**src/rtl/centroid_accum.sv**
```systemverilog
// centroid_accum: multiply-accumulates weighted points (x, y, w) over a frame
// and presents sumxw/sumyw/sumw, held stable, to the centroid divider.
module centroid_accum #(
    parameter int N_PTS   = 6,
    parameter int SUMXY_W = 15,
    parameter int SUMW_W  = 7
) (
    input  logic               clk,
    input  logic               RESET,
    input  logic               abort,
    input  logic               in_valid,
    output logic               in_ready,
    input  logic [7:0]         x_in,
    input  logic [7:0]         y_in,
    input  logic [3:0]         w_in,
    output logic [SUMXY_W-1:0] sumxw,
    output logic [SUMXY_W-1:0] sumyw,
    output logic [SUMW_W-1:0]  sumw,
    output logic               zero_w,
    output logic               out_valid,
    input  logic               out_ready,
    output logic [2:0]         pt_cnt
);

    typedef enum logic [1:0] {IDLE, ACC, HOLD} state_t;

    localparam logic [2:0] LAST = 3'(N_PTS - 1);

    state_t             r_state;
    logic               r_in_ready;
    logic               r_out_valid;
    logic               r_zero_w;
    logic [2:0]         r_pt_cnt;
    logic [SUMXY_W-1:0] r_sumxw;
    logic [SUMXY_W-1:0] r_sumyw;
    logic [SUMW_W-1:0]  r_sumw;

    logic [11:0]        w_xw;
    logic [11:0]        w_yw;
    logic [SUMXY_W-1:0] w_nxw;
    logic [SUMXY_W-1:0] w_nyw;
    logic [SUMW_W-1:0]  w_nw;
    logic               w_acc;
    logic               w_last;
    logic               w_first;

    assign w_xw    = {4'd0, x_in} * {8'd0, w_in};
    assign w_yw    = {4'd0, y_in} * {8'd0, w_in};
    assign w_first = (r_state == IDLE);

    // The first point of a frame loads the sums instead of adding to them.
    assign w_nxw = (w_first ? '0 : r_sumxw) + SUMXY_W'(w_xw);
    assign w_nyw = (w_first ? '0 : r_sumyw) + SUMXY_W'(w_yw);
    assign w_nw  = (w_first ? '0 : r_sumw) + SUMW_W'(w_in);

    assign w_acc  = in_valid & r_in_ready & ~abort;
    assign w_last = (r_pt_cnt == LAST);

    always_ff @(posedge clk or negedge RESET) begin
        if (!RESET) begin
            r_state     <= IDLE;
            r_in_ready  <= 1'b0;
            r_out_valid <= 1'b0;
            r_zero_w    <= 1'b0;
            r_pt_cnt    <= '0;
            r_sumxw     <= '0;
            r_sumyw     <= '0;
            r_sumw      <= '0;
        end else begin
            unique case (r_state)
                IDLE, ACC: begin
                    r_in_ready <= 1'b1;
                    if (abort) begin
                        r_state  <= IDLE;
                        r_pt_cnt <= '0;
                        r_sumxw  <= '0;
                        r_sumyw  <= '0;
                        r_sumw   <= '0;
                        r_zero_w <= 1'b1;
                    end else if (w_acc) begin
                        r_sumxw  <= w_nxw;
                        r_sumyw  <= w_nyw;
                        r_sumw   <= w_nw;
                        r_zero_w <= (w_nw == '0);
                        if (w_last) begin
                            r_state     <= HOLD;
                            r_pt_cnt    <= '0;
                            r_in_ready  <= 1'b0;
                            r_out_valid <= 1'b1;
                        end else begin
                            r_state  <= ACC;
                            r_pt_cnt <= r_pt_cnt + 3'd1;
                        end
                    end
                end
                HOLD: begin
                    if (out_ready) begin
                        r_state     <= IDLE;
                        r_out_valid <= 1'b0;
                        r_in_ready  <= 1'b1;
                    end
                end
                default: begin
                    r_state     <= IDLE;
                    r_out_valid <= 1'b0;
                    r_pt_cnt    <= '0;
                end
            endcase
        end
    end

    assign in_ready  = r_in_ready;
    assign out_valid = r_out_valid;
    assign zero_w    = r_zero_w;
    assign pt_cnt    = r_pt_cnt;
    assign sumxw     = r_sumxw;
    assign sumyw     = r_sumyw;
    assign sumw      = r_sumw;

endmodule

```
**config.mk**
```make
export PLATFORM = ihp-sg13g2
export DESIGN_NAME = centroid_accum
export DESIGN_NICKNAME = d
export VERILOG_FILES = /design/src/rtl/centroid_accum.sv
export SDC_FILE = /design/constraint.sdc
export NUM_CORES = 1
export LEC_CHECK = 0
export ABC_AREA = 1
export BUFFER_PORTS_ARGS = -buffer_cell sg13g2_buf_2
export CAP_MARGIN = 20
export CORE_MARGIN = 24
export CORE_UTILIZATION = 40
export DETAILED_ROUTE_END_ITERATION = 6
export GPL_TIMING_DRIVEN = 0
export HOLD_SLACK_MARGIN = 0.03
export SLEW_MARGIN = 10
export SYNTH_ARGS = -nofsm -noshare
export SYNTH_HDL_FRONTEND = slang
export SYNTH_SLANG_ARGS = --single-unit
```
**constraint.sdc**
```tcl
create_clock -name clk -period 3.7 [get_ports clk]
set_input_delay 0.925 -clock clk [delete_from_list [all_inputs] [get_ports clk]]
set_output_delay 0.925 -clock clk [all_outputs]
set_load 0.01 [all_outputs]
```
==> metrics.md, run 1 <==
| Metric | Value |
|---|---|
| Routed Metal3 length | 7760 um |
| RSZ-0062 raised after global routing | false |
| Wire length the detailed router placed on Metal2 | 9670 um |
| Setup-violating endpoint count in the final report | 0 |
| Leakage component of the power | 741 nW |
| Part of the Yosys area used for sequential elements | 0.252 |
| Synthesized net count | 793 |
| Hold WC Path Type | reg -> reg |
| Maximum number of pins on one net before global-route repair | 9 |
| Sw frac | 0.292 |
| Worst skew pair latency | 0.17 ns |
| Number of buffers added by the clock tree synthesis step | 9 |
| Detail-routed net length per standard cell | 20.9 um |
| Vias per cell | 5.46 |
| Final core utilization | 0.459 |
| Site row count | 38 |
| Power per Cell Area | 168 nW/um^2 |
| Antenna violations before repair | 0 |
| Status | finished clean |
| TritonCTS clock tree | built |
| Net total in the final layout | 891 |
| Sort of element at the start of the critical path | primary input |
| Total iterations of the first detailed-routing run | 4 |
| Growth of design area from synthesis to finish | 11.2% |
| Switching power summed over all nets | 0.478 mW |
| Clock-pin slew reported for the worst setup and hold paths after clock tree synthesis | 0.03 ns |
| Starting density of the core | 0.413 |
| Final critical delay including setup and external delays | 3.39 ns |
| Required time of the critical path | 3.76 ns |
| Number of distinct library cells after synthesis | 26 |
| Post-synthesis average cell area | 11.4 sq um |
| Worst VDD drop | 4.49 mV |
| Netlist area before placement | 8740 sq um |
| Total chip power | 1.63 mW |
| Total length of routed wires | 18,100 um |
| Clock root buffer | sg13g2_buf_8 |
| Number of DRC violations after detailed routing | 0 |
| Number of DRC violations after detailed-routing iteration 0 | 209 |
| Number of well taps | 0 |
| Final setup skew | 0.00468 ns |
| Half-perimeter wire length of the detailed placement result | 15,200 um |
| Hold violation total from the final report | 0 |
| Number of gates resized after CTS | 0 |
| Worst slew margin | 0.863 |
| Count of pins over their slew limit | 0 |
| Core Footprint | 21,200 sq um |
| Setup tns final | 0 ns |
| Clock sink count | 45 |
| Reg power frac | 0.469 |
| Grt ovf | 0 |
| Combinational group share of total power | 0.338 |
| Vias | 4,736 |
| Area of the die | 38,300 sq um |
| Floorplan die height | 196 um |
| Fmax | 295 MHz |
| Startpoint-to-endpoint class of the critical path | in -> reg |
| Internal | 1.16 mW |
| Critical path arrival | 3.44 ns |
| Flip-flop and latch count after synthesis | 45 |
| Fraction of power consumed by the clock network | 0.192 |
| Inserted Diodes | 0 |
| Count of antenna-violating nets left after detailed routing | 0 |
| Maximum buffer depth of the clock tree | 2 |
| Wire length of the first global-routing pass | 29,300 um |
| Weighted congestion at the end of routability-driven global placement | 0.496 |
| Number of buffers inserted for hold repair after clock tree synthesis | 0 |
| Commonest non-fill, non-tap cell in the layout | sg13g2_nand2_1 |
| Final Cycle Share | 0.916 |
| Number of warning messages in the yosys log | 1 |
| CTS H-Tree Depth | 3 |
| Post-CTS setup-driven buffer insertion count | 0 |
| Crit Path Max Fanout | 8 |
| Die X | 196 um |
| Cell count after synthesis | 768 |
| Element type at the critical path end | flip-flop |
| Port buffer count | 63 |
| Max-capacitance violation count | 0 |
| Total GRT Usage | 0.0645 |
| Via count of the first global-routing pass | 4,782 |
| Number of placed I/O pins | 68 |
| Pins over their fanout limit | 0 |
| Share of final-layout standard cells stronger than drive strength 1 | 0.137 |
| Worst-margin pin slew | 0.344 ns |
| Most frequent cells in the layout | 124 x sg13g2_nand2_1, 114 x sg13g2_inv_1, 84 x sg13g2_nor2_1, 69 x sg13g2_o21ai_1, 68 x sg13g2_buf_2 |
| Hold Slack | 0.305 ns |
| Wire length on Metal4 | 690 um |
final timing paths:
path | start | to | slack [ns] | cells after the start
max | w_in[3] | sumyw[14] | 0.31 | 22
min | sumxw[13] | sumxw[13] | 0.30 | 2
max reg2reg | r_state[0] | zero_w | 1.05 | 18
min reg2reg | sumxw[13] | sumxw[13] | 0.30 | 2
max in group asynchronous | RESET | sumyw[10] | 2.00 | 4
min in group asynchronous | RESET | sumw[6] | 1.14 | 2
cells in the mapped netlist (all sizes together):
library cell    n  area (sq um)
nand4           2          21.8
nand2         157          1260
nand2b         24           218
nand3b          6          76.2
o21ai          69           626
buf            18           270
and2            7          63.5
a21oi          58           537
nor2           85           621
a22oi           4          43.4
nand3          59           535
nor3            8          72.6
xor2           34           494
dfrbpq         45          2200
xnor2          62           900
inv           111           604
or2             4          36.3
nor2b          10          90.7
a21o            5          63.5
power groups by stage:
stage,logic [mW],clock network (mW),registers (mW)
floorplan,0.401,0,0.783
global placement,0.544,0,0.772
detailed placement,0.560,0,0.773
CTS,0.561,0.325,0.768
global route,0.630,0.342,0.773
finish,0.553,0.314,0.767
sequential cells by signal, indices dropped and copies added (netlist names):
register / cells
zero_w: 1
r_state: 2
sumxw: 15
pt_cnt: 3
out_valid: 1
sumw: 7
sumyw: 15
in_ready: 1
stage by stage:
step           std cells  setup WS, ns  instance area, sq um
6_report             867         0.312                  9710
5_1_grt              867        0.0411                  9710
4_1_cts              867         0.188                  9710
3_5_place_dp         855        0.0143                  9480
3_3_place_gp         831         0.583                  9310
2_1_floorplan        768         0.801                  8740
routing by layer:
metal,GRT usage,up-vias,part of all wire
Metal1,-,2658,-
Metal5,0,-,0.00022
Metal3,0.104,72,0.43
Metal4,0,2,0.038
Metal2,0.160,2004,0.53
area by class of cell:
type                            count  area, sq um
Fill cell                        1417        11500
Clock buffer                        9          212
Inverter                          111          604
Timing Repair Buffer               87          748
Sequential cell                    45         2200
Multi-Input combinational cell    594         5660
Clock inverter                      3         16.3
Buffer                             18          270
worst max-delay path: stages:
cell and delay (ns):
sg13g2_buf_16 0.05, sg13g2_buf_1 0.19, sg13g2_buf_2 0.15, sg13g2_buf_1 0.20, sg13g2_nand2_1 0.13, sg13g2_xor2_1 0.13, sg13g2_xnor2_1 0.13, sg13g2_xor2_1 0.16
sg13g2_xnor2_1 0.13, sg13g2_xnor2_1 0.15, sg13g2_xor2_1 0.17, sg13g2_xor2_1 0.19, sg13g2_nand2_2 0.09, sg13g2_nand3_1 0.06, sg13g2_nand3_1 0.09, sg13g2_nand2_2 0.07
sg13g2_nand3_1 0.13, sg13g2_nand2_2 0.08, sg13g2_nand2_2 0.06, sg13g2_nand2_2 0.03, sg13g2_nand3_1 0.07, sg13g2_nand2_1 0.04
cell families (layout without fill, tap and decap cells):
group | Yosys count | count (layout) | share of synthesized area
buffers and inverters | 129 | 228 | 0.100
AND/OR/NAND/NOR | 362 | 362 | 0.343
AO/OA/AOI/OAI | 136 | 136 | 0.145
XOR/XNOR | 96 | 96 | 0.160
flip-flops | 45 | 45 | 0.252
Note: power is estimated with default switching activity, not from simulation.
==> inputs of run 2 (changes only) <==
--- a/config.mk
+++ b/config.mk
@@ -8,7 +8,7 @@
 export ABC_AREA = 1
-export BUFFER_PORTS_ARGS = -buffer_cell sg13g2_buf_2
 export CAP_MARGIN = 20
 export CORE_MARGIN = 24
-export CORE_UTILIZATION = 40
+export CORE_UTILIZATION = 46
 export DETAILED_ROUTE_END_ITERATION = 6
+export DONT_BUFFER_PORTS = 1
 export GPL_TIMING_DRIVEN = 0
==> constraint.sdc (replaced) <==
create_clock -name clk -period 3.7 [get_ports clk]
set_input_delay 0.74 -clock clk [delete_from_list [all_inputs] [get_ports clk]]
set_output_delay 0.74 -clock clk [all_outputs]
set_load 0.01 [all_outputs]
==> run 2 against run 1 <==
  * Maximum frequency grew 4.6%
  * Sequential power grew 2.7%
  * Worst hold slack gained 0.030 ns
  * Combinational power shrank 14%
  * Worst setup slack gained 0.15 ns
  * Global-route usage grew 0.70 points
==> metrics.md, run 2 (synthesis gave the netlist of run 1 again) <==
| Metric | Value |
|---|---|
| Vias per cell | 5.79 (+6.0%) |
| Highest cell delay on the worst timing path | 0.23 ns (+0.03 ns) |
| Weighted congestion at the end of routability-driven global placement | 0.465 (-6.2%) |
| Crit path buffers/inverters | 4 (unchanged) |
| Crit-path most repeated cell | sg13g2_nand2_2 |
| GR Layer Usage Metal2 | 0.177 (+0.0178) |
| Worst skew pair latency | 0.23 ns (+0.06 ns) |
| Number of DRC violations after detailed-routing iteration 0 | 222 (+6.2%) |
| Detail-routed net length per standard cell | 22.5 um (+7.8%) |
| Startpoint of the worst-slack reg-to-reg timing path | r_state[0] |
| Starting density of the core | 0.479 (+0.0666) |
| Worst setup path start | w_in[2] |
| Commonest non-fill, non-tap cell in the layout | sg13g2_nand2_1 |
| Share of final-layout standard cells stronger than drive strength 1 | 0.0690 (-0.0682) |
| Hold violation total from the final report | 0 (unchanged) |
| Number of well taps | 0 (unchanged) |
| Crit Path Max Fanout | 8 (unchanged) |
| Final setup skew | 0.00718 ns (+0.00250 ns) |
| Destination of the worst register-to-register timing path | zero_w |
| Number of buffers added by the clock tree synthesis step | 9 (unchanged) |
| Worst slack at placement | 0.224 ns (+0.210 ns) |
| Net total in the final layout | 821 (-7.9%) |
| Required time of the critical path | 3.82 ns (+0.06 ns) |
| Final critical delay including setup and external delays | 3.24 ns (-0.148 ns) |
| Total GRT Usage | 0.0715 (+0.00700) |
| Number of gates resized after CTS | 0 (unchanged) |
| Half-perimeter wire length of the detailed placement result | 14,700 um (-2.9%) |
| TritonCTS clock tree | built |
| Endpoint of the worst setup timing path | sumxw[14] |
| Worst VDD drop | 1.69 mV (-62%) |
| Fmax | 309 MHz (+4.6%) |
| Maximum buffer depth of the clock tree | 2 (unchanged) |
| Power per Cell Area | 164 nW/um^2 (-2.6%) |
| Clock sink count | 45 (unchanged) |
| Register area | 2200 sq um (unchanged) |
| Vias | 4,613 (-2.6%) |
| Most frequent cells in the layout | 124 x sg13g2_nand2_1, 114 x sg13g2_inv_1, 84 x sg13g2_nor2_1, 69 x sg13g2_o21ai_1, 62 x sg13g2_xnor2_1 |
| Wire length of the first global-routing pass | 28,300 um (-3.5%) |
| Port buffer count | 0 (-100%) |
| Setup tns final | 0 ns (unchanged) |
| Count of filler cells inserted in the layout | 1,163 (-18%) |
| R2R setup slack | 0.89 ns (-0.16 ns) |
| Setup-violating endpoint count in the final report | 0 (unchanged) |
| Max-capacitance violation count | 0 (unchanged) |
| Post-CTS setup-driven buffer insertion count | 0 (unchanged) |
| Total iterations of the first detailed-routing run | 4 (unchanged) |
| Number of buffers inserted for hold repair after clock tree synthesis | 0 (unchanged) |
| Antenna violations before repair | 0 (unchanged) |
| Inserted Diodes | 0 (unchanged) |
| Final Cycle Share | 0.876 (-0.0399) |
| Layer with the highest usage | Metal2 |
| Clock root buffer | sg13g2_buf_4 |
| Startpoint-to-endpoint class of the critical path | in -> reg |
| Die X | 186 um (-5.1%) |
| Logic depth of the worst path, buffers included | 24 (+9.1%) |
| Least setup slack across all paths after layout | 0.459 ns (+0.148 ns) |
| Kind of cell adding the most delay to the critical path | XOR/XNOR gates |
| GR Metal3 Demand/Resource | 0.114 (+0.00957) |
| Area of the die | 34,500 sq um (-9.9%) |
| Count of antenna-violating nets left after detailed routing | 0 (unchanged) |
| Metal4 usage in global routing | 0.00197 (+0.00197) |
| Site row count | 35 (-7.9%) |
| CTS H-Tree Depth | 3 (unchanged) |
| Clock-pin slew reported for the worst setup and hold paths after clock tree synthesis | 0.05 ns (+0.02 ns) |
| Number of placed I/O pins | 68 (unchanged) |
| Worst-margin pin slew | 0.465 ns (+0.121 ns) |
| Count of pins over their slew limit | 0 (unchanged) |
| Total length of routed wires | 18,000 um (-0.92%) |
| Growth of design area from synthesis to finish | 3.09% |
| Maximum number of pins on one net before global-route repair | 46 (+37) |
| Total chip power | 1.48 mW (-9.7%) |
| Area of the multi-input gates | 5660 sq um (unchanged) |
| Element type at the critical path end | flip-flop |
| Via count of the first global-routing pass | 4,487 (-6.2%) |
| Sort of element at the start of the critical path | primary input |
| Leakage component of the power | 601 nW (-19%) |
| Status | finished clean |
| Worst slew margin | 0.815 (-0.0481) |
| Grt ovf | 0 (unchanged) |
| Hold WC Path Type | reg -> reg |
| Slowest library cell on the worst path | sg13g2_buf_1 |
| Critical Path, Cell by Cell | buf_16 > buf_1 > buf_8 > buf_1 > nand2_1 > xor2_1 > xnor2_1 > xor2_1 > xnor2_1 > xnor2_1 > xor2_1 > xor2_1 > nand2_2 > nand2_2 > nand2_2 > nand2_2 > nand2_2 > nand3_1 > nand4_1 > nand2_2 > nand2_2 > nand2_1 > nand3_1 > nand2_1 |
| Core Footprint | 18,200 sq um (-14%) |
| RSZ-0062 raised after global routing | false |
| Depth of the worst register-to-register path | 18 (unchanged) |
| Floorplan die height | 186 um (-5.1%) |
| Critical path arrival | 3.36 ns (-0.08 ns) |
| Pins over their fanout limit | 0 (unchanged) |
| Number of DRC violations after detailed routing | 0 (unchanged) |
run 2: changes by cell type in the layout (fill, tap and decap cells not counted), sizes merged:
cell	change
buf	-70
run 2: worst min-delay path by stage:
stage                         start   endpoint  depth (start not counted)
after floorplan           out_valid  out_valid                          2
final                     out_valid  out_valid                          2
after global routing      pt_cnt[2]  pt_cnt[2]                          2
after global placement    out_valid  out_valid                          2
after CTS                 out_valid  out_valid                          2
after detailed placement  out_valid  out_valid                          2
run 2: layout make-up:
class                   instances  area share
plain buffers                  18      0.0300
clock buffers                   9      0.0145
clock inverters                 3     0.00181
inverters                     111      0.0671
multi-input cells             594       0.628
flip-flops and latches         45       0.245
repair buffers                 17      0.0137
run 2: through the flow:
stage,instances,area [sq um],util,hold slack [ns]
3_3_place_gp,768,8740,0.479,0.330
2_1_floorplan,768,8740,-,0.293
6_report,797,9010,0.494,0.335
5_1_grt,797,9010,0.494,0.374
4_1_cts,797,9010,0.494,0.350
3_5_place_dp,785,8860,0.486,0.334
run 2: power by group:
part,total (mW),switching (mW),internal (mW)
registers,0.788,0.0466,0.742
logic,0.474,0.281,0.193
clock network,0.214,0.121,0.0922
total,1.48,0.449,1.03
run 2: metal layers:
layer | part of all wire | routed length (um)
Metal4 | 0.029 | 515
Metal5 | 0 | 0
Metal2 | 0.54 | 9690
Metal3 | 0.43 | 7750
run 2: worst register-to-register path: stages (launching register included):
cell and delay, ns:
sg13g2_dfrbpq_1 0.21, sg13g2_nor2_1 0.37, sg13g2_buf_2 0.20, sg13g2_buf_1 0.19, sg13g2_buf_1 0.16, sg13g2_buf_1 0.20
sg13g2_buf_1 0.17, sg13g2_buf_1 0.23, sg13g2_nor3_1 0.09, sg13g2_a21oi_1 0.12, sg13g2_nor2b_1 0.06, sg13g2_a21o_1 0.13
sg13g2_a21o_1 0.13, sg13g2_nand2_1 0.06, sg13g2_nor2_1 0.06, sg13g2_a21oi_1 0.07, sg13g2_nand3b_1 0.09, sg13g2_nand3_1 0.08
sg13g2_o21ai_1 0.05
==> inputs of run 3 (changes only) <==
--- a/config.mk
+++ b/config.mk
@@ -9,2 +9,3 @@
 export CAP_MARGIN = 20
+export CORE_ASPECT_RATIO = 0.7
 export CORE_MARGIN = 24
==> constraint.sdc (replaced) <==
create_clock -name clk -period 3.7 [get_ports clk]
set_input_delay 0.37 -clock clk [delete_from_list [all_inputs] [get_ports clk]]
set_output_delay 0.37 -clock clk [all_outputs]
set_load 0.01 [all_outputs]
==> run 3 against run 2 <==
  * Maximum frequency increased by 10%
  * Worst hold slack worse by 0.039 ns
  * Clock skew down 0.0041 ns
  * First-iteration DRC count up 70%
  * Critical path depth is the same
  * Cell count is the same
  * Worst setup slack gained 0.29 ns
  * Total power rose by 7.0%
  * Sequential share of layout area is 0.22 points lower
  * Utilization increased by 0.94 points
  * Wire length down 2.9%
  * Register-to-register slack worse by 0.03 ns
  * Highest routed layer is now Metal5
==> metrics.md, run 3 (synthesis gave the netlist of run 1 again) <==
| Metric | Value |
|---|---|
| Setup-violating endpoint count in the final report | 0 (unchanged) |
| Required time of the critical path | 3.76 ns (-0.06 ns) |
| Number of well taps | 0 (unchanged) |
| Number of placed I/O pins | 68 (unchanged) |
| TritonCTS clock tree | built |
| Net total in the final layout | 821 (unchanged) |
| Sort of element at the start of the critical path | primary input |
| Antenna violations before repair | 0 (unchanged) |
| Least setup slack across all paths after layout | 0.753 ns (+0.293 ns) |
| Inserted Diodes | 0 (unchanged) |
| Number of buffers added by the clock tree synthesis step | 9 (unchanged) |
| Via count of the first global-routing pass | 4,586 (+2.2%) |
| Die X | 213 um (+14%) |
| Most frequent cells in the layout | 124 x sg13g2_nand2_1, 114 x sg13g2_inv_1, 84 x sg13g2_nor2_1, 69 x sg13g2_o21ai_1, 62 x sg13g2_xnor2_1 |
| Number of buffers inserted for hold repair after clock tree synthesis | 0 (unchanged) |
| Status | finished clean |
| Setup tns final | 0 ns (unchanged) |
| Commonest non-fill, non-tap cell in the layout | sg13g2_nand2_1 |
| Leakage component of the power | 599 nW (-0.32%) |
| Site row count | 29 (-17%) |
| Hold WC Path Type | in -> async |
| Floorplan die height | 163 um (-12%) |
| Final Cycle Share | 0.797 (-0.0793) |
| Final core utilization | 0.504 (+0.00939) |
| Number of gates resized after CTS | 0 (unchanged) |
| Routed Metal3 length | 7990 um (+3.1%) |
| Wire length of the first global-routing pass | 27,800 um (-1.5%) |
| R2R setup slack | 0.86 ns (-0.03 ns) |
| Crit Path Max Fanout | 8 (unchanged) |
| Area of the multi-input gates | 5660 sq um (unchanged) |
| RSZ-0062 raised after global routing | false |
| CTS H-Tree Depth | 3 (unchanged) |
| Port buffer count | 0 (unchanged) |
| Count of antenna-violating nets left after detailed routing | 0 (unchanged) |
| Grt ovf | 0 (unchanged) |
| Power per Cell Area | 174 nW/um^2 (+6.0%) |
| Total GRT Usage | 0.0679 (-0.00358) |
| Maximum buffer depth of the clock tree | 2 (unchanged) |
| Worst-margin pin slew | 0.453 ns (-0.0119 ns) |
| Core Footprint | 18,000 sq um (-0.98%) |
| Total iterations of the first detailed-routing run | 4 (unchanged) |
| Clock-pin slew reported for the worst setup and hold paths after clock tree synthesis | 0.03 ns (-0.02 ns) |
| Final critical delay including setup and external delays | 2.95 ns (-0.293 ns) |
| Clock sink count | 45 (unchanged) |
| Total length of routed wires | 17,400 um (-2.9%) |
| Area of the die | 34,700 sq um (+0.61%) |
| Hold violation total from the final report | 0 (unchanged) |
| Critical path arrival | 3.01 ns (-0.35 ns) |
| Maximum number of pins on one net before global-route repair | 46 (unchanged) |
| Worst skew pair latency | 0.18 ns (-0.05 ns) |
| Pins over their fanout limit | 0 (unchanged) |
| Count of filler cells inserted in the layout | 1,095 (-5.8%) |
| Worst VDD drop | 1.86 mV (+9.8%) |
| Wire length the detailed router placed on Metal2 | 8860 um (-8.6%) |
| Detail-routed net length per standard cell | 21.9 um (-2.9%) |
| Weighted congestion at the end of routability-driven global placement | 0.496 (+6.6%) |
| Half-perimeter wire length of the detailed placement result | 14,500 um (-1.3%) |
| Number of DRC violations after detailed routing | 0 (unchanged) |
| Final setup skew | 0.00310 ns (-0.00409 ns) |
| Fmax | 339 MHz (+10%) |
| Vias per cell | 6.01 (+3.8%) |
| Post-CTS setup-driven buffer insertion count | 0 (unchanged) |
| Growth of design area from synthesis to finish | 4.03% |
| Worst slack at placement | 0.600 ns (+0.376 ns) |
| Depth of the worst register-to-register path | 18 (unchanged) |
| Startpoint of the worst-slack reg-to-reg timing path | r_state[1] |
| Number of DRC violations after detailed-routing iteration 0 | 378 (+70%) |
| Vias | 4,786 (+3.8%) |
| Clock root buffer | sg13g2_buf_8 |
| Startpoint-to-endpoint class of the critical path | in -> reg |
| Max-capacitance violation count | 0 (unchanged) |
| Wire length on Metal4 | 577 um (+12%) |
| Element type at the critical path end | flip-flop |
| Worst slew margin | 0.819 (+0.00475) |
| Starting density of the core | 0.484 (+0.00472) |
| Count of pins over their slew limit | 0 (unchanged) |
| Destination of the worst register-to-register timing path | zero_w |
| Register area | 2200 sq um (unchanged) |
| Share of final-layout standard cells stronger than drive strength 1 | 0.0690 (unchanged) |
-- run 3: area by class of cell --
type	instances	area share
flip-flops and latches	45	0.243
repair buffers	17	0.0136
multi-input cells	594	0.622
clock buffers	9	0.0234
plain buffers	18	0.0297
inverters	111	0.0665
clock inverters	3	0.00180
-- run 3: metrics by stage --
step / area (sq um) / power [mW] / cells / hold WS [ns]
after floorplan: 8740 / 1.18 / 768 / 0.293
after global placement: 8740 / 1.26 / 768 / 0.323
after detailed placement: 8860 / 1.28 / 785 / 0.329
after CTS: 9090 / 1.59 / 797 / 0.309
after global routing: 9090 / 1.67 / 797 / 0.306
final: 9090 / 1.58 / 797 / 0.296
-- run 3: metal layers --
| layer | vias up | share of wire | track usage |
|---|---|---|---|
| Metal2 | 2144 | 0.51 | 0.164 |
| Metal3 | 126 | 0.46 | 0.113 |
| Metal1 | 2514 | - | - |
| Metal5 | - | 0.00069 | 0 |
| Metal4 | 2 | 0.033 | 0.000514 |
-- run 3: worst max path at each step --
stage	start	to	slack, ns
floorplan	w_in[2]	sumyw[14]	1.36
global placement	w_in[3]	sumyw[14]	1.18
detailed placement	w_in[2]	sumxw[14]	0.60
CTS	w_in[2]	sumxw[14]	0.79
global route	w_in[2]	sumyw[14]	0.45
finish	w_in[2]	sumxw[14]	0.75
-- run 3: power breakdown --
part           internal, mW  switching [mW]
Clock                 0.181           0.127
Combinational         0.193           0.284
Sequential            0.745          0.0480
-- run 3: worst max-delay path: stages --
cell	delay, ns
sg13g2_buf_16	0.05
sg13g2_buf_1	0.23
sg13g2_buf_8	0.15
sg13g2_buf_1	0.21
sg13g2_nand2_1	0.14
sg13g2_xor2_1	0.14
sg13g2_xnor2_1	0.13
sg13g2_xor2_1	0.16
sg13g2_xnor2_1	0.14
sg13g2_xnor2_1	0.14
sg13g2_xor2_1	0.16
sg13g2_xor2_1	0.19
sg13g2_nand2_2	0.08
sg13g2_nand2_2	0.05
sg13g2_nand2_2	0.05
sg13g2_nand2_2	0.05
sg13g2_nand2_2	0.05
sg13g2_nand3_1	0.07
sg13g2_nand4_1	0.18
sg13g2_nand2_2	0.08
sg13g2_nand2_2	0.06
sg13g2_nand2_1	0.04
sg13g2_nand3_1	0.06
sg13g2_nand2_1	0.04
